File: src/rtl/genius_pkg.sv
// Shared types for the button-press path: colour encoding, collector states
// and small helpers that classify the active-low button vector.
// Optional feature macro: PRESS_TIMEOUT_EN (adds the EXPIRED state).
package genius_pkg;

   typedef logic [1:0] color_t;

   localparam color_t COLOR_0 = 2'd0;
   localparam color_t COLOR_1 = 2'd1;
   localparam color_t COLOR_2 = 2'd2;
   localparam color_t COLOR_3 = 2'd3;

`ifdef PRESS_TIMEOUT_EN
   typedef enum logic [1:0] {
      DISARMED = 2'd0,
      ARMED    = 2'd1,
      EXPIRED  = 2'd2
   } press_state_t;
`else
   typedef enum logic [1:0] {
      DISARMED = 2'd0,
      ARMED    = 2'd1
   } press_state_t;
`endif

   // Number of buttons held low in the active-low vector {BTN3..BTN0}.
   function automatic logic [2:0] count_low(input logic [3:0] btn_n);
      logic [2:0] n;
      n = 3'd0;
      for (int i = 0; i < 4; i++) begin
         if (!btn_n[i]) n = n + 3'd1;
      end
      return n;
   endfunction

   // Colour of the lowest-numbered low button; only meaningful when exactly one is low.
   function automatic color_t encode_btn(input logic [3:0] btn_n);
      color_t c;
      c = COLOR_0;
      if      (!btn_n[0]) c = COLOR_0;
      else if (!btn_n[1]) c = COLOR_1;
      else if (!btn_n[2]) c = COLOR_2;
      else if (!btn_n[3]) c = COLOR_3;
      return c;
   endfunction

endpackage

File: src/rtl/press_fifo.sv
// First-word fall-through FIFO of colour codes.
// Ports:
//   clk_i, rst_ni      clock, synchronous active-low reset
//   wr_en_i, wr_data_i push request and data (dropped if full without a pop)
//   rd_en_i            pop request (ignored while empty)
//   head_o, valid_o    registered head entry and non-empty flag
//   count_o            number of entries held
//   full_o, empty_o    status flags
module press_fifo
   import genius_pkg::*;
#(
   parameter int unsigned  DEPTH = 4,
   localparam int unsigned PTR_W = $clog2(DEPTH),
   localparam int unsigned CNT_W = $clog2(DEPTH) + 1
) (
   input  logic             clk_i,
   input  logic             rst_ni,
   input  logic             wr_en_i,
   input  color_t           wr_data_i,
   input  logic             rd_en_i,
   output color_t           head_o,
   output logic             valid_o,
   output logic [CNT_W-1:0] count_o,
   output logic             full_o,
   output logic             empty_o
);

   color_t             mem_q [DEPTH];
   logic [PTR_W-1:0]   wr_ptr_q, wr_ptr_d;
   logic [PTR_W-1:0]   rd_ptr_q, rd_ptr_d;
   logic [CNT_W-1:0]   count_q, count_d;
   color_t             head_q, head_d;
   logic               valid_q, valid_d;
   logic               do_rd, do_wr;

   assign full_o  = (count_q == CNT_W'(DEPTH));
   assign empty_o = (count_q == '0);

   // Pointer, count and head update.
   always_comb begin
      do_rd    = rd_en_i && !empty_o;
      do_wr    = wr_en_i && (!full_o || do_rd);
      wr_ptr_d = wr_ptr_q;
      rd_ptr_d = rd_ptr_q;
      count_d  = count_q;
      head_d   = head_q;

      if (do_wr) wr_ptr_d = wr_ptr_q + PTR_W'(1);
      if (do_rd) rd_ptr_d = rd_ptr_q + PTR_W'(1);

      if (do_wr && !do_rd)      count_d = count_q + CNT_W'(1);
      else if (!do_wr && do_rd) count_d = count_q - CNT_W'(1);

      // Head holds its last value when the FIFO drains; with one entry left the
      // slot after the head is exactly where a same-cycle write lands.
      if (do_rd) begin
         if (count_q > CNT_W'(1)) head_d = mem_q[rd_ptr_d];
         else if (do_wr)          head_d = wr_data_i;
      end else if (do_wr && empty_o) begin
         head_d = wr_data_i;
      end

      valid_d = (count_d != '0);
   end

   // Control registers.
   always_ff @(posedge clk_i) begin
      if (!rst_ni) begin
         wr_ptr_q <= '0;
         rd_ptr_q <= '0;
         count_q  <= '0;
         head_q   <= COLOR_0;
         valid_q  <= 1'b0;
      end else begin
         wr_ptr_q <= wr_ptr_d;
         rd_ptr_q <= rd_ptr_d;
         count_q  <= count_d;
         head_q   <= head_d;
         valid_q  <= valid_d;
      end
   end

   // Storage array; contents are only observable through the pointers.
   always_ff @(posedge clk_i) begin
      if (do_wr) mem_q[wr_ptr_q] <= wr_data_i;
   end

   assign head_o  = head_q;
   assign valid_o = valid_q;
   assign count_o = count_q;

endmodule

File: src/rtl/press_collector.sv
// Collects single button presses into a FWFT queue while the player input
// phase is armed; flags simultaneous presses and presses dropped when full.
// Optional feature macro: PRESS_TIMEOUT_EN (idle timer, EXPIRED state, TIMEOUT port).
// Ports:
//   CLK, RST_N           clock, synchronous active-low reset
//   BTN0..BTN3           one-cycle active-low press pulses
//   ARM                  input phase active
//   PRESS_READY          consumer pops the head entry
//   PRESS_VALID/COLOR    head entry present / its colour
//   FIFO_COUNT           entries held
//   MULTI_ERR, OVERFLOW  one-cycle error pulses
//   TIMEOUT              one-cycle idle-expiry pulse (PRESS_TIMEOUT_EN only)
module press_collector
   import genius_pkg::*;
#(
   parameter int unsigned  FIFO_DEPTH     = 4,
   parameter int unsigned  TIMEOUT_CYCLES = 50000000,
   localparam int unsigned CNT_W          = $clog2(FIFO_DEPTH) + 1
) (
   input  logic             CLK,
   input  logic             RST_N,
   input  logic             BTN0,
   input  logic             BTN1,
   input  logic             BTN2,
   input  logic             BTN3,
   input  logic             ARM,
   input  logic             PRESS_READY,
   output logic             PRESS_VALID,
   output color_t           PRESS_COLOR,
   output logic [CNT_W-1:0] FIFO_COUNT,
   output logic             MULTI_ERR,
`ifdef PRESS_TIMEOUT_EN
   output logic             OVERFLOW,
   output logic             TIMEOUT
`else
   output logic             OVERFLOW
`endif
);

   // Elaboration-time parameter legality.
   if (FIFO_DEPTH < 2 || FIFO_DEPTH > 16 || (FIFO_DEPTH & (FIFO_DEPTH - 1)) != 0) begin : g_bad_depth
      $error("press_collector: FIFO_DEPTH must be a power of two in 2..16");
   end
   if (TIMEOUT_CYCLES < 2) begin : g_bad_timeout
      $error("press_collector: TIMEOUT_CYCLES must be at least 2");
   end

   press_state_t state_q, state_d;
   logic         multi_q, multi_d;
   logic         ovf_q, ovf_d;

   logic [3:0]   btn_n;
   logic [2:0]   n_low;
   color_t       press_color;
   logic         is_armed, pop, fits, accept;

   logic         fifo_full, fifo_empty;

`ifdef PRESS_TIMEOUT_EN
   localparam int unsigned TIMER_W = $clog2(TIMEOUT_CYCLES);
   localparam logic [TIMER_W-1:0] TIMER_LAST = TIMER_W'(TIMEOUT_CYCLES - 1);

   logic [TIMER_W-1:0] timer_q, timer_d;
   logic               timeout_q, timeout_d;
`endif

   assign btn_n       = {BTN3, BTN2, BTN1, BTN0};
   assign n_low       = count_low(btn_n);
   assign press_color = encode_btn(btn_n);
   assign is_armed    = (state_q == ARMED);
   assign pop         = !fifo_empty && PRESS_READY;
   // A full FIFO still takes a press when the head leaves in the same cycle.
   assign fits        = !fifo_full || pop;
   assign accept      = is_armed && (n_low == 3'd1) && fits;

   // Next-state and pulse logic.
   always_comb begin
      state_d = state_q;
      multi_d = 1'b0;
      ovf_d   = 1'b0;
`ifdef PRESS_TIMEOUT_EN
      timer_d   = timer_q;
      timeout_d = 1'b0;
`endif

      multi_d = is_armed && (n_low >= 3'd2);
      ovf_d   = is_armed && (n_low == 3'd1) && !fits;

      case (state_q)
         DISARMED: begin
`ifdef PRESS_TIMEOUT_EN
            timer_d = '0;
`endif
            if (ARM) state_d = ARMED;
         end
         ARMED: begin
            if (!ARM) begin
               state_d = DISARMED;
            end
`ifdef PRESS_TIMEOUT_EN
            // An accepted press in the terminal cycle restarts the window.
            else if (accept) begin
               timer_d = '0;
            end else if (timer_q == TIMER_LAST) begin
               state_d   = EXPIRED;
               timeout_d = 1'b1;
            end else begin
               timer_d = timer_q + TIMER_W'(1);
            end
`endif
         end
`ifdef PRESS_TIMEOUT_EN
         EXPIRED: begin
            if (!ARM) state_d = DISARMED;
         end
`endif
         default: state_d = DISARMED;
      endcase
   end

   // State and pulse registers.
   always_ff @(posedge CLK) begin
      if (!RST_N) begin
         state_q <= DISARMED;
         multi_q <= 1'b0;
         ovf_q   <= 1'b0;
      end else begin
         state_q <= state_d;
         multi_q <= multi_d;
         ovf_q   <= ovf_d;
      end
   end

`ifdef PRESS_TIMEOUT_EN
   // Idle timer registers.
   always_ff @(posedge CLK) begin
      if (!RST_N) begin
         timer_q   <= '0;
         timeout_q <= 1'b0;
      end else begin
         timer_q   <= timer_d;
         timeout_q <= timeout_d;
      end
   end

   assign TIMEOUT = timeout_q;
`endif

   press_fifo #(
      .DEPTH (FIFO_DEPTH)
   ) u_fifo (
      .clk_i     (CLK),
      .rst_ni    (RST_N),
      .wr_en_i   (accept),
      .wr_data_i (press_color),
      .rd_en_i   (PRESS_READY),
      .head_o    (PRESS_COLOR),
      .valid_o   (PRESS_VALID),
      .count_o   (FIFO_COUNT),
      .full_o    (fifo_full),
      .empty_o   (fifo_empty)
   );

   assign MULTI_ERR = multi_q;
   assign OVERFLOW  = ovf_q;

endmodule
File: config.mk
export PLATFORM = asap7
export DESIGN_NAME = press_collector
export DESIGN_NICKNAME = d
export VERILOG_FILES = /design/src/rtl/genius_pkg.sv /design/src/rtl/press_fifo.sv /design/src/rtl/press_collector.sv
export SDC_FILE = /design/constraint.sdc
export NUM_CORES = 1
export LEC_CHECK = 0
export BUFFER_PORTS_ARGS = -buffer_cell BUFx4_ASAP7_75t_R
export CORE_ASPECT_RATIO = 1.4
export CORE_MARGIN = 0.75
export CORE_UTILIZATION = 40
export CORNER = BC
export DETAILED_ROUTE_END_ITERATION = 12
export GPL_TIMING_DRIVEN = 0
export SKIP_CTS_REPAIR_TIMING = 1
export SYNTH_ARGS = -nofsm -noshare
export SYNTH_HDL_FRONTEND = slang
export SYNTH_HIERARCHICAL = 1
export SYNTH_MINIMUM_KEEP_SIZE = 0
export SYNTH_SLANG_ARGS = --single-unit
File: constraint.sdc
# times in ps, capacitances in fF
create_clock -name CLK -period 300 [get_ports CLK]
set_input_delay 60 -clock CLK [delete_from_list [all_inputs] [get_ports CLK]]
set_output_delay 60 -clock CLK [all_outputs]
set_load 10 [all_outputs]
* Yosys cells after proc, flatten, opt, wreduce, memory -nomap -nowiden *
Memory sizes are Yosys's and may differ from the RTL's.
Cells that the tools add are included.
W data, S select, Z words.

word-level totals
  bits in registers = 14
  memory bits (writable) = 8
  bits of input ports = 8
  output and inout bits = 8
  logic and storage cells = 65
  memories kept = 1

memory list
  name          words  width  read ports  clocked after Yosys merged registers in  wr ports  RTL line          RTL
  u_fifo.mem_q  4      2      1           0                                        1         press_fifo.sv:28  color_t mem_q [DEPTH];

cells by class
  add/subtract/negate cells = 7
  $lt $le $gt $ge = 2
  equality and inequality tests = 6
  mux-type cells = 20
  reduce and logical (&&, ||, !) cells = 21

operators with widths
  cell                   count
  $mux W2                11
  $mux W3                5
  $add A3 B1 Y3 const B  4
  $logic_and A1 B1 Y1    9
  $logic_not A1 Y1       5
  $add A2 B1 Y2 const B  2
  $ne A2 B2 Y1 const B   2
  $pmux W2 S2            1
  $reduce_and A2 Y1      2
  $eq A3 B1 Y1 const B   1
  $eq A3 B3 Y1 const B   1
  $ge A3 B2 Y1 const B   1
  $gt A3 B1 Y1 const B   1
  $logic_not A3 Y1       1
  $mux W1                3
  $ne A3 B1 Y1 const B   1
  $reduce_bool A3 Y1     1
  $sub A3 B1 Y3 const B  1
  $eq A2 B1 Y1 const B   1
  $logic_not A2 Y1       1
  $reduce_bool A2 Y1     1
  $logic_or A1 B1 Y1     1

* Longest topological paths before layout *
Gate-level depths: netlist of the first run.

  depth in word-level cells = 16
  depth in mapped cells = 12
  gate-level depth less buffers = 10

* Hierarchy *
The synthesis of the first run kept the hierarchy.

by module, submodules not included
  module           instances  cells an instance  area an instance (um^2)  sequential area each (um^2)
  press_fifo       1          119                15.338                   5.249
  press_collector  1          29                 3.047                    0.875

* Worst setup path before layout of the first run *
OpenSTA, ideal clock, no wires.

  path kind = reg-to-reg
  from = reg u_fifo.count_q[0] (netlist: u_fifo/count_o[0])
  to = reg u_fifo.head_q[1] (netlist: u_fifo/head_o[1])
  library setup time = 10.1 ps
  arrival = 242.8 ps
  data required time = 289.9 ps
  setup slack = 47.1 ps
  cell stages (with the launch flop) = 11
  buffers on the path = 0
  clock period less this slack = 252.9 ps
  path through = DFFHQNx1 NAND3x2 INVx3 OA21x2 NOR2x1 AND2x2 INVx1 AO32x1 AO21x1 OR3x1 OA211x2

between the ends
  word-level cells in the longest chain between the ends = 9
  elaborated cells between the ends (all ways) = 17
  classes of those cells = order compare: 1; eq/ne: 2; mux: 3; reduce/logical: 10; memory: 1

ends and longest elaborated chain
  what                                  RTL line               RTL
  start, declared                       press_fifo.sv:31       logic [CNT_W-1:0] count_q, count_d;
  start signal, assigned                press_fifo.sv:77       count_q <= count_d;
  $logic_not A3 Y1 *                    press_fifo.sv:37       assign empty_o = (count_q == '0);
  via fifo_empty                        press_collector.sv:57  logic fifo_full, fifo_empty;
  $logic_not A1 Y1 *                    press_collector.sv:71  assign pop = !fifo_empty && PRESS_READY;
  $logic_and A1 B1 Y1 *                 press_collector.sv:71
  $logic_or A1 B1 Y1 *                  press_collector.sv:73  assign fits = !fifo_full || pop;
  $logic_and A1 B1 Y1 *                 press_collector.sv:74  assign accept = is_armed && (n_low == 3'd1) && fits;
  via accept                            press_collector.sv:55  logic is_armed, pop, fits, accept;
  $logic_and A1 B1 Y1 *                 press_fifo.sv:42       do_wr = wr_en_i && (!full_o || do_rd);
  $logic_and A1 B1 Y1                   press_fifo.sv:59       end else if (do_wr && empty_o) begin
  $reduce_bool A2 Y1 (no source line)   -
  $reduce_and A2 Y1 (no source line) *  -
  end signal, assigned                  press_fifo.sv:72       head_q <= COLOR_0;
  end signal, assigned                  press_fifo.sv:78       head_q <= head_d;
  end, declared                         press_fifo.sv:32       color_t head_q, head_d;

The timed path passes the listed nets; every way through them passes the cells marked *.
A chain may end at the register's enable or synchronous reset.

* Worst setup path after layout of the first run *
  from = reg u_fifo.count_q[0] (netlist: u_fifo/count_o[0])
  to = reg u_fifo.valid_q (netlist: u_fifo/valid_o)

between the ends
  word-level cells in the longest chain between the ends = 11
  elaborated cells between the ends (all ways) = 17
  classes of those cells = add/sub: 2; eq/ne: 1; mux: 2; reduce/logical: 12

ends and longest elaborated chain
  what                   RTL line               RTL
  $logic_not A3 Y1 *     press_fifo.sv:37
  via fifo_empty         press_collector.sv:57
  $logic_not A1 Y1 *     press_collector.sv:71
  $logic_and A1 B1 Y1 *  press_collector.sv:71
  $logic_or A1 B1 Y1 *   press_collector.sv:73
  $logic_and A1 B1 Y1 *  press_collector.sv:74
  via accept             press_collector.sv:55
  $logic_and A1 B1 Y1 *  press_fifo.sv:42
  $logic_not A1 Y1       press_fifo.sv:52       else if (!do_wr && do_rd) count_d = count_q - CNT_W'(1);
  $logic_and A1 B1 Y1    press_fifo.sv:52
  $mux W3                press_fifo.sv:52
  $mux W3 *              press_fifo.sv:51       if (do_wr && !do_rd) count_d = count_q + CNT_W'(1);
  $reduce_bool A3 Y1 *   press_fifo.sv:63       valid_d = (count_d != '0);
  end signal, assigned   press_fifo.sv:79       valid_q <= valid_d;
  end, declared          press_fifo.sv:33       logic valid_q, valid_d;

Marks and branches as above.

==> results of run 1 <==
## power groups by stage
stage               Clock, mW  Sequential [mW]  Combinational (mW)
CTS                    0.0517            0.127              0.0560
detailed placement          0            0.132              0.0559
finish                 0.0507            0.127              0.0559
floorplan                   0            0.131              0.0444
global placement            0            0.132              0.0557
global route           0.0544            0.128              0.0582
## state kept, by name, indices dropped and copies added, names as in the netlist
signal	flops
u_fifo/count_o	3
state_q	1
u_fifo/rd_ptr_q	2
OVERFLOW	1
u_fifo/valid_o	1
u_fifo/wr_ptr_q	2
MULTI_ERR	1
u_fifo/head_o	2
u_fifo/mem_q	8
## per-layer routing
layer  global-route usage  part of all wire
M6                      0                 0
M3                  0.122              0.52
M7                      0                 0
M2                  0.109              0.39
M5                 0.0286             0.038
M4                 0.0113             0.045
## worst max path at each step
stage | start | endpoint | slack, ps | cells after the start
after detailed placement | BTN2 | u_fifo/head_o[1] | 30 | 10
final | u_fifo/count_o[0] | u_fifo/valid_o | 38 | 11
after floorplan | u_fifo/count_o[0] | u_fifo/head_o[1] | 47 | 10
after global routing | u_fifo/count_o[0] | u_fifo/valid_o | 26 | 11
after CTS | u_fifo/count_o[0] | u_fifo/valid_o | 38 | 11
after global placement | BTN2 | u_fifo/head_o[1] | 31 | 10
## cells in the final DEF, fill, tap and decap left out, types with 7 or more instances in the layout
cell type,netlist,layout
DFFHQNx1_ASAP7_75t_R,21,21
INVx1_ASAP7_75t_R,21,21
BUFx4_ASAP7_75t_R,0,15
AO21x1_ASAP7_75t_R,13,13
OR3x1_ASAP7_75t_R,11,11
AND2x2_ASAP7_75t_R,10,10
AND3x1_ASAP7_75t_R,10,10
NAND2x1_ASAP7_75t_R,9,9
BUFx2_ASAP7_75t_R,3,7
## layout make-up
cell class	instances	area, um^2
Buffer	5	0.510
Clock buffer	4	0.292
Fill cell	245	22.5
Inverter	23	1.05
Multi-Input combinational cell	99	10.7
Sequential cell	21	6.12
Tap cell	58	1.69
Timing Repair Buffer	15	1.53
## logic make-up (layout without fill, tap and decap cells)
logic type | Yosys count | in the layout
AND/OR/NAND/NOR | 57 | 57
XOR/XNOR | 4 | 4
flip-flops | 21 | 21
adder cells (fa/ha/maj) | 1 | 1
AO/OA/AOI/OAI | 37 | 37
buffers and inverters | 28 | 47
## stage by stage
step | utilization | instances
3_5_place_dp | 0.487 | 221
3_3_place_gp | 0.487 | 221
6_report | 0.493 | 225
4_1_cts | 0.493 | 225
2_1_floorplan | - | 148
5_1_grt | 0.493 | 225
==> flow_summary.rst, run 1 <==
.. list-table::
   :header-rows: 1

   * - Metric
     - Value
   * - Status
     - completed
   * - Post-synthesis adder-cell area fraction
     - 0.00714
   * - GRT Total Usage
     - 0.0561
   * - Number of unique standard cell types used by synthesis
     - 29
   * - Remaining antenna violation count
     - 0
   * - Endpoint class of the critical path
     - flop
   * - Final antenna diode count
     - 0
   * - Top fanout value on the critical path
     - 10
   * - Nets in the synthesized netlist
     - 156
   * - Global-route wire length before repair
     - 494 um
   * - Clock Skews
     - 2.35 ps
   * - Share of total power in sequential cells
     - 0.544
   * - Total placed instance area
     - 21.6 um^2
   * - Number of global-route vias before repair
     - 1,219
   * - Final Hold Fails
     - 0
   * - Die outline height
     - 9.52 um
   * - Detailed-route DRC error count
     - 0
   * - Unrepaired setup endpoints after global routing
     - false
   * - M2 wire length
     - 114 um
   * - CP Class
     - flop to flop
   * - Avg Vias per Cell
     - 5.78
   * - Switching component of the power
     - 0.0708 mW
   * - Synthesized-area fraction occupied by and/or/nand/nor cells
     - 0.299
   * - Top-level I/O count
     - 16
   * - Count of final max-slew check failures
     - 0
   * - Share of synthesized flip-flops with an asynchronous set or reset
     - 0
   * - Endpoint, Worst Hold
     - MULTI_ERR
   * - Switching part of the total power
     - 0.303
   * - Final Net Count
     - 176
   * - Portion of total power attributed to combinational logic
     - 0.239
   * - Detailed Route Iter0 Violations
     - 42
   * - Clock Latency Late Sink
     - 34 ps
   * - Std-Cell Core Area
     - 44.4 um^2
   * - Setup Total Neg Slack
     - 0 ps
   * - Total via count in the routed design
     - 1,300
   * - FMAX
     - 3820 MHz
   * - Leak Pwr
     - 14.0 nW
   * - Post-detailed-routing wire length
     - 291 um
   * - Category of the worst setup path launch point
     - flop
   * - Total length of routed M3 wires
     - 151 um
   * - Length of routed M4 wiring
     - 13 um
   * - Synthesized-area fraction occupied by ao, oa, aoi and oai cells
     - 0.240
   * - Remaining Overflow, GRT
     - 0
   * - Die width
     - 7.23 um
   * - Deepest clock path buffer count
     - 2
   * - Final Critical Period
     - 262 ps
   * - Post-CTS clock slew at the launch and capture registers of the worst setup and hold paths
     - 26 ps
   * - Die Footprint
     - 68.8 um^2
   * - Final count of negative-setup-slack endpoints
     - 0
   * - Cell area after technology mapping
     - 18.4 um^2
   * - Proportion of netlist area held by the largest area contributor
     - 0.333
   * - XOR/XNOR Fraction of Synth Area
     - 0.0357
   * - Total of max-cap violations
     - 0
   * - Worst hold margin
     - 37.0 ps
   * - Final instance area
     - 21.9 um^2
   * - Main combinational cell family by area after synthesis
     - simple AND/OR/NAND/NOR gates
   * - Worst setup slack before clock tree synthesis
     - 30.5 ps
   * - Share of final-layout standard cells stronger than drive strength 1
     - 0.341
   * - Total power divided by cell area
     - 10,700 nW/um^2
   * - Starting density of the core
     - 0.414
   * - Startpoint of the lowest-slack register-to-register path
     - u_fifo/count_o[0]
   * - Internal power
     - 0.163 mW
   * - Post-synthesis instance total
     - 148
   * - Clk pwr share
     - 0.217
   * - Syn Area/Cell
     - 0.124 um^2
   * - Number of placement rows
     - 29
   * - Series of cell instances along the critical path
     - NAND3x2 > INVx3 > OA21x2 > NOR2x1 > AND2x2 > INVx1 > OR3x1 > AO21x1 > OA211x2 > BUFx2 > AO211x2
   * - Leading cell types by total area after synthesis
     - DFFHQNx1_ASAP7_75t_R, AO21x1_ASAP7_75t_R, OR3x1_ASAP7_75t_R
   * - Routability Congestion
     - 0.495
   * - Critical register-to-register path endpoint
     - u_fifo/valid_o
   * - Critical path required time
     - 338 ps
   * - Sequential fraction of the synthesis area
     - 0.333
   * - Data arrival time of the worst path
     - 300 ps
   * - Commonest register cell after synthesis
     - DFFHQNx1_ASAP7_75t_R
   * - Overall power
     - 0.234 mW
   * - Register-to-register setup slack
     - 38 ps
   * - Cell type of the slowest stage on the worst timing path
     - DFFHQNx1_ASAP7_75t_R
   * - Layout Area Growth over Synthesis
     - 19.1%
   * - Post-synth top cells
     - DFFHQNx1_ASAP7_75t_R, INVx1_ASAP7_75t_R, AO21x1_ASAP7_75t_R
   * - Number of buffers created by CTS
     - 3
   * - WL per Instance
     - 1.29 um
   * - # H-tree levels
     - 1
   * - Category of cells accounting for the largest share of critical-path delay
     - simple AND/OR/NAND/NOR gates
   * - CP max stage delay
     - 60 ps
   * - DP HPWL
     - 232 um
   * - Class of the worst hold path
     - input pin to flop
   * - Port buffer count
     - 15
   * - Portion of the clock cycle consumed by the worst path in the final layout
     - 0.873
   * - Depth of the worst register-to-register path
     - 11
   * - Worst Tran Pin Value
     - 53.7 ps
   * - Cell type contributing the most total cell area after synthesis
     - DFFHQNx1_ASAP7_75t_R
   * - Min-Delay Startpoint
     - BTN3
   * - Setup slack after layout
     - 38.2 ps
   * - Yosys reg bits
     - 21
   * - Root buf cell
     - BUFx2_ASAP7_75t_R
   * - Synthesis Warnings
     - 33
   * - Largest net degree at the start of global routing
     - 12
   * - Number of stages on the worst hold path
     - 2
   * - Highest ir drop seen on vdd
     - 4.02 mV
   * - Sum of buffers and inverters on the critical path
     - 3
   * - Sinks on Clock Net
     - 21
   * - Drt first pass iters
     - 2
   * - CTS tree
     - built
   * - Slew HR
     - 0.832
Power figures use the tool's default switching activity.
==> inputs of run 2 (changes only) <==
--- a/config.mk
+++ b/config.mk
@@ -15,6 +15,4 @@
 export SKIP_CTS_REPAIR_TIMING = 1
 export SYNTH_ARGS = -nofsm -noshare
 export SYNTH_HDL_FRONTEND = slang
-export SYNTH_HIERARCHICAL = 1
-export SYNTH_MINIMUM_KEEP_SIZE = 0
 export SYNTH_SLANG_ARGS = --single-unit
==> flow_summary.rst, run 2 <==
.. list-table::
   :header-rows: 1

   * - Metric
     - Value
   * - Category of the worst setup path launch point
     - flop
   * - Most common cell in the netlist
     - INVx1_ASAP7_75t_R
   * - GRT Total Usage
     - 0.0592
   * - Final Critical Period
     - 202 ps
   * - # H-tree levels
     - 1
   * - Cell type contributing the most total cell area after synthesis
     - DFFHQNx1_ASAP7_75t_R
   * - Total via count in the routed design
     - 1,358
   * - Filler Cell Count
     - 229
   * - Number of unique standard cell types used by synthesis
     - 32
   * - Top fanout value on the critical path
     - 6
   * - Remaining Overflow, GRT
     - 0
   * - Endpoint class of the critical path
     - output pin
   * - Total placed instance area
     - 21.0 um^2
   * - WL per Instance
     - 1.34 um
   * - Total of max-cap violations
     - 0
   * - Status
     - completed
   * - CP Class
     - flop to output pin
   * - Leak Pwr
     - 14.6 nW
   * - Die width
     - 7.14 um
   * - Die outline height
     - 9.39 um
   * - Global-route wire length before repair
     - 521 um
   * - Area used by sequential logic in the layout
     - 6.12 um^2
   * - Total power divided by cell area
     - 17,300 nW/um^2
   * - Final cell utilization of the core
     - 0.509
   * - M2 wire length
     - 119 um
   * - Commonest register cell after synthesis
     - DFFHQNx1_ASAP7_75t_R
   * - Portion of the clock cycle consumed by the worst path in the final layout
     - 0.674
   * - Largest register by flop count
     - u_fifo.mem_q
   * - Root buf cell
     - BUFx2_ASAP7_75t_R
   * - Nets in the synthesized netlist
     - 155
   * - Post-CTS clock slew at the launch and capture registers of the worst setup and hold paths
     - 30 ps
   * - Cell area after technology mapping
     - 17.8 um^2
   * - Most frequent cells in the layout
     - INVx1_ASAP7_75t_R, DFFHQNx1_ASAP7_75t_R, BUFx4_ASAP7_75t_R, AND3x1_ASAP7_75t_R, OA21x2_ASAP7_75t_R
   * - Final count of negative-setup-slack endpoints
     - 0
   * - Number of placement rows
     - 28
   * - Setup Total Neg Slack
     - 0 ps
   * - Sequential fraction of the synthesis area
     - 0.344
   * - Setup slack after layout
     - 97.7 ps
   * - Std-Cell Core Area
     - 42.5 um^2
   * - Avg Vias per Cell
     - 6.12
   * - Worst setup slack before clock tree synthesis
     - 74.3 ps
   * - Length of routed M4 wiring
     - 18 um
   * - Largest net degree at the start of global routing
     - 14
   * - Final antenna diode count
     - 0
   * - Final standard cell count with taps included and fillers excluded
     - 222
   * - Routability Congestion
     - 0.497
   * - Worst hold margin
     - 39.1 ps
   * - Post-detailed-routing wire length
     - 297 um
   * - Port buffer count
     - 15
   * - Proportion of netlist area held by the largest area contributor
     - 0.344
   * - Share of synthesized flip-flops with an asynchronous set or reset
     - 0
   * - Post-synth top cells
     - INVx1_ASAP7_75t_R, DFFHQNx1_ASAP7_75t_R, AND3x1_ASAP7_75t_R, OA21x2_ASAP7_75t_R
   * - Synthesis Warnings
     - 1
   * - Overall power
     - 0.373 mW
   * - DP HPWL
     - 229 um
   * - Most common cell after layout, fill and taps aside
     - INVx1_ASAP7_75t_R
   * - Deepest clock path buffer count
     - 2
   * - Starting density of the core
     - 0.419
   * - Unrepaired setup endpoints after global routing
     - false
   * - Clock Skews
     - 3.33 ps
   * - CTS tree
     - built
   * - Highest ir drop seen on vdd
     - 9.18 mV
   * - Post-synthesis instance total
     - 147
   * - Final Net Count
     - 175
   * - Remaining antenna violation count
     - 0
   * - Final Hold Fails
     - 0
   * - Sinks on Clock Net
     - 21
   * - Detailed-route DRC error count
     - 0
   * - Share of final-layout standard cells stronger than drive strength 1
     - 0.361
   * - Number of buffers created by CTS
     - 3
   * - Clock Latency Late Sink
     - 37 ps
   * - Worst Tran Pin Value
     - 44.2 ps
   * - Number of global-route vias before repair
     - 1,227
   * - Number of flip-flops under the largest register name
     - 8
   * - Slew HR
     - 0.862
   * - Total length of routed M3 wires
     - 151 um
   * - Detailed Route Iter0 Violations
     - 19
   * - Critical path required time
     - 240 ps
   * - Top-level I/O count
     - 16
   * - Leading cell types by total area after synthesis
     - DFFHQNx1_ASAP7_75t_R, OA21x2_ASAP7_75t_R, AND3x1_ASAP7_75t_R
   * - Layout Area Growth over Synthesis
     - 21.5%
   * - Class of the worst hold path
     - input pin to flop
   * - Total area of multi-input combinational cells
     - 9.96 um^2
   * - Die Footprint
     - 67.0 um^2
   * - Syn Area/Cell
     - 0.121 um^2
   * - Count of placed standard cells including taps
     - 218
   * - Count of final max-slew check failures
     - 0
   * - Yosys reg bits
     - 21
   * - Drt first pass iters
     - 2
   * - Final instance area
     - 21.6 um^2
   * - Data arrival time of the worst path
     - 142 ps
   * - FMAX
     - 4940 MHz
[run 2: worst paths after layout]
check | from | end | slack [ps] | cells past startpoint
max | u_fifo.count_o[2] | FIFO_COUNT[2] | 98 | 2
min | ARM | state_q[0] | 39 | 2
max reg2reg | u_fifo.count_o[2] | u_fifo.head_o[0] | 99 | 7
min reg2reg | u_fifo.mem_q[1][1] | u_fifo.mem_q[1][1] | 46 | 2
[run 2: critical path: stages, from the launching register on]
cell and delay [ps]:
DFFHQNx1_ASAP7_75t_R 57, INVx1_ASAP7_75t_R 19, BUFx4_ASAP7_75t_R 29
[run 2: logic make-up (layout without fill, tap and decap cells)]
group,after synthesis,count (layout),share of synthesized area
and+or+nand+nor,58,58,0.307
AOI/OAI and AO/OA,33,33,0.208
buffers and inverters,30,49,0.0959
DFF,21,21,0.344
xor gates and xnor gates,4,4,0.0377
adders and majority gates,1,1,0.00738
[run 2: where the power goes]
group	total (mW)	switching [mW]	internal [mW]	leakage (nW)
combinational	0.139	0.0726	0.0667	10.8
clock	0.0956	0.0376	0.0581	0.587
sequential	0.138	0.00872	0.129	3.30
total	0.373	0.119	0.254	14.6
[run 2: metal layers]
metal	global-route usage	vias up	part of all wire
M7	0	-	0
M6	0	0	0
M5	0.0183	0	0.024
M4	0.0158	10	0.061
M3	0.118	66	0.51
M2	0.134	741	0.40
M1	-	541	-
[run 2: final cells by class]
class | count | area share
repair buffers | 15 | 0.0709
plain buffers | 5 | 0.0277
multi-input cells | 96 | 0.461
inverters | 25 | 0.0513
well taps | 56 | 0.0756
flip-flops and latches | 21 | 0.283
clock buffers | 4 | 0.0304
==> inputs of run 3 (changes only) <==
==> constraint.sdc (replaced) <==
# times in ps, capacitances in fF
create_clock -name CLK -period 170 [get_ports CLK]
set_input_delay 34 -clock CLK [delete_from_list [all_inputs] [get_ports CLK]]
set_output_delay 34 -clock CLK [all_outputs]
set_load 10 [all_outputs]
==> flow_summary.rst, run 3 (synthesis results as in run 2) <==
.. list-table::
   :header-rows: 1

   * - Metric
     - Value
   * - Endpoint class of the critical path
     - flop
   * - Most frequent cells in the layout
     - INVx1_ASAP7_75t_R, DFFHQNx1_ASAP7_75t_R, BUFx4_ASAP7_75t_R, OA21x2_ASAP7_75t_R, AND3x1_ASAP7_75t_R
   * - Length of routed M4 wiring
     - 15 um
   * - Top-level I/O count
     - 16
   * - Number of flip-flops under the largest register name
     - 8
   * - Detailed-route DRC error count
     - 0
   * - Top layer in use
     - M5
   * - Avg Vias per Cell
     - 5.83
   * - Number of buffers created by CTS
     - 3
   * - Most common cell after layout, fill and taps aside
     - INVx1_ASAP7_75t_R
   * - GRT Total Usage
     - 0.0580
   * - Final count of negative-setup-slack endpoints
     - 3
   * - WL per Instance
     - 1.34 um
   * - Startpoint of the lowest-slack register-to-register path
     - u_fifo.count_o[2]
   * - Share of total power in sequential cells
     - 0.378
   * - Largest net degree at the start of global routing
     - 13
   * - Number of global-route vias before repair
     - 1,210
   * - Std-Cell Core Area
     - 42.5 um^2
   * - Failing checks
     - negative setup slack
   * - Total via count in the routed design
     - 1,342
   * - Total of max-cap violations
     - 0
   * - Die Footprint
     - 67.0 um^2
   * - Largest register by flop count
     - u_fifo.mem_q
   * - FMAX
     - 5290 MHz
   * - Final Critical Period
     - 189 ps
   * - Port buffer count
     - 15
   * - Portion of total power attributed to combinational logic
     - 0.426
   * - Total placed instance area
     - 21.0 um^2
   * - Total area of multi-input combinational cells
     - 10.1 um^2
   * - Die outline height
     - 9.39 um
   * - Starting density of the core
     - 0.419
   * - Final Hold Fails
     - 0
   * - Clock Skews
     - 2.74 ps
   * - Layout Area Growth over Synthesis
     - 25.8%
   * - Number of placement rows
     - 28
   * - Beginning of the critical path
     - u_fifo.count_o[2]
   * - Switching component of the power
     - 0.214 mW
   * - Worst Tran Pin Value
     - 42.2 ps
   * - M2 wire length
     - 123 um
   * - Drt first pass iters
     - 3
   * - Total power divided by cell area
     - 28,900 nW/um^2
   * - Remaining antenna violation count
     - 0
   * - Final Net Count
     - 183
   * - Count of final max-slew check failures
     - 0
   * - Deepest clock path buffer count
     - 2
   * - Global-route wire length before repair
     - 507 um
   * - Post-detailed-routing wire length
     - 308 um
   * - Root buf cell
     - BUFx2_ASAP7_75t_R
   * - Category of the worst setup path launch point
     - flop
   * - Post-CTS clock slew at the launch and capture registers of the worst setup and hold paths
     - 28 ps
   * - Clk pwr share
     - 0.196
   * - Portion of the clock cycle consumed by the worst path in the final layout
     - 1.11
   * - # H-tree levels
     - 1
   * - Remaining Overflow, GRT
     - 0
   * - Area used by sequential logic in the layout
     - 6.15 um^2
   * - Detailed Route Iter0 Violations
     - 28
   * - CP Class
     - flop to flop
   * - Unrepaired setup endpoints after global routing
     - true
   * - Setup slack after layout
     - -19.0 ps
   * - Final instance area
     - 22.4 um^2
   * - Class of the worst hold path
     - input pin to flop
   * - Data arrival time of the worst path
     - 227 ps
   * - Share of final-layout standard cells stronger than drive strength 1
     - 0.437
   * - Final antenna diode count
     - 0
   * - Overall power
     - 0.646 mW
   * - Die width
     - 7.14 um
   * - Clock Latency Late Sink
     - 35 ps
   * - Switching part of the total power
     - 0.331
   * - Sinks on Clock Net
     - 21
   * - Slew HR
     - 0.868
   * - CTS tree
     - built
   * - Min-Delay Startpoint
     - ARM
   * - DP HPWL
     - 230 um
   * - Filler Cell Count
     - 224
   * - Leak Pwr
     - 16.0 nW
   * - Critical path required time
     - 208 ps
   * - Status
     - complete, but fails checks
   * - Total length of routed M3 wires
     - 161 um
   * - Routability Congestion
     - 0.499
   * - Internal power
     - 0.432 mW
   * - Highest ir drop seen on vdd
     - 11.4 mV
   * - Top fanout value on the critical path
     - 6
==> run 3: cell type report <==
cell class | count | area share
multi-input cells | 96 | 0.450
flip-flops and latches | 21 | 0.275
repair buffers | 23 | 0.104
well taps | 56 | 0.0730
inverters | 25 | 0.0521
plain buffers | 5 | 0.0267
clock buffers | 4 | 0.0202
==> run 3: metal layers <==
| layer | GRT usage | vias up |
|---|---|---|
| M1 | - | 557 |
| M2 | 0.129 | 730 |
| M3 | 0.118 | 44 |
| M4 | 0.0152 | 11 |
| M5 | 0.0196 | 0 |
| M6 | 0 | 0 |
| M7 | 0 | - |
==> run 3: critical path: stages, from the launching register on <==
cell,delay (ps)
DFFHQNx2_ASAP7_75t_R,53
AND2x4_ASAP7_75t_R,20
AO21x1_ASAP7_75t_R,16
BUFx6f_ASAP7_75t_R,15
XNOR2x1_ASAP7_75t_R,19
OR3x1_ASAP7_75t_R,22
AO221x1_ASAP7_75t_R,19
OA211x2_ASAP7_75t_R,25
==> run 3: worst paths after layout <==
path | endpoint | slack, ps | cells past startpoint
setup reg to reg | u_fifo.head_o[0] | -19 | 7
hold reg to reg | u_fifo.mem_q[1][0] | 46 | 2
hold / removal | state_q[0] | 14 | 2
setup / recovery | u_fifo.head_o[0] | -19 | 7
==> run 3: power by group through the flow <==
stage               Clock (mW)  Sequential (mW)  Combinational, mW
global route             0.133            0.246              0.286
detailed placement           0            0.253              0.246
floorplan                    0            0.251              0.205
global placement             0            0.253              0.245
CTS                      0.127            0.245              0.247
finish                   0.126            0.244              0.275
==> run 3: through the flow <==
step,util,instances,hold WS [ps],setup slack [ps],TNS (ps)
6_report,0.527,230,13.8,-19.0,-44.0
5_1_grt,0.527,230,12.2,-21.2,-61.9
4_1_cts,0.505,222,13.8,-25.8,-56.0
3_5_place_dp,0.495,218,44.9,-31.0,-380
3_3_place_gp,0.495,218,44.7,-30.7,-356
2_1_floorplan,-,147,37.0,-23.1,-162
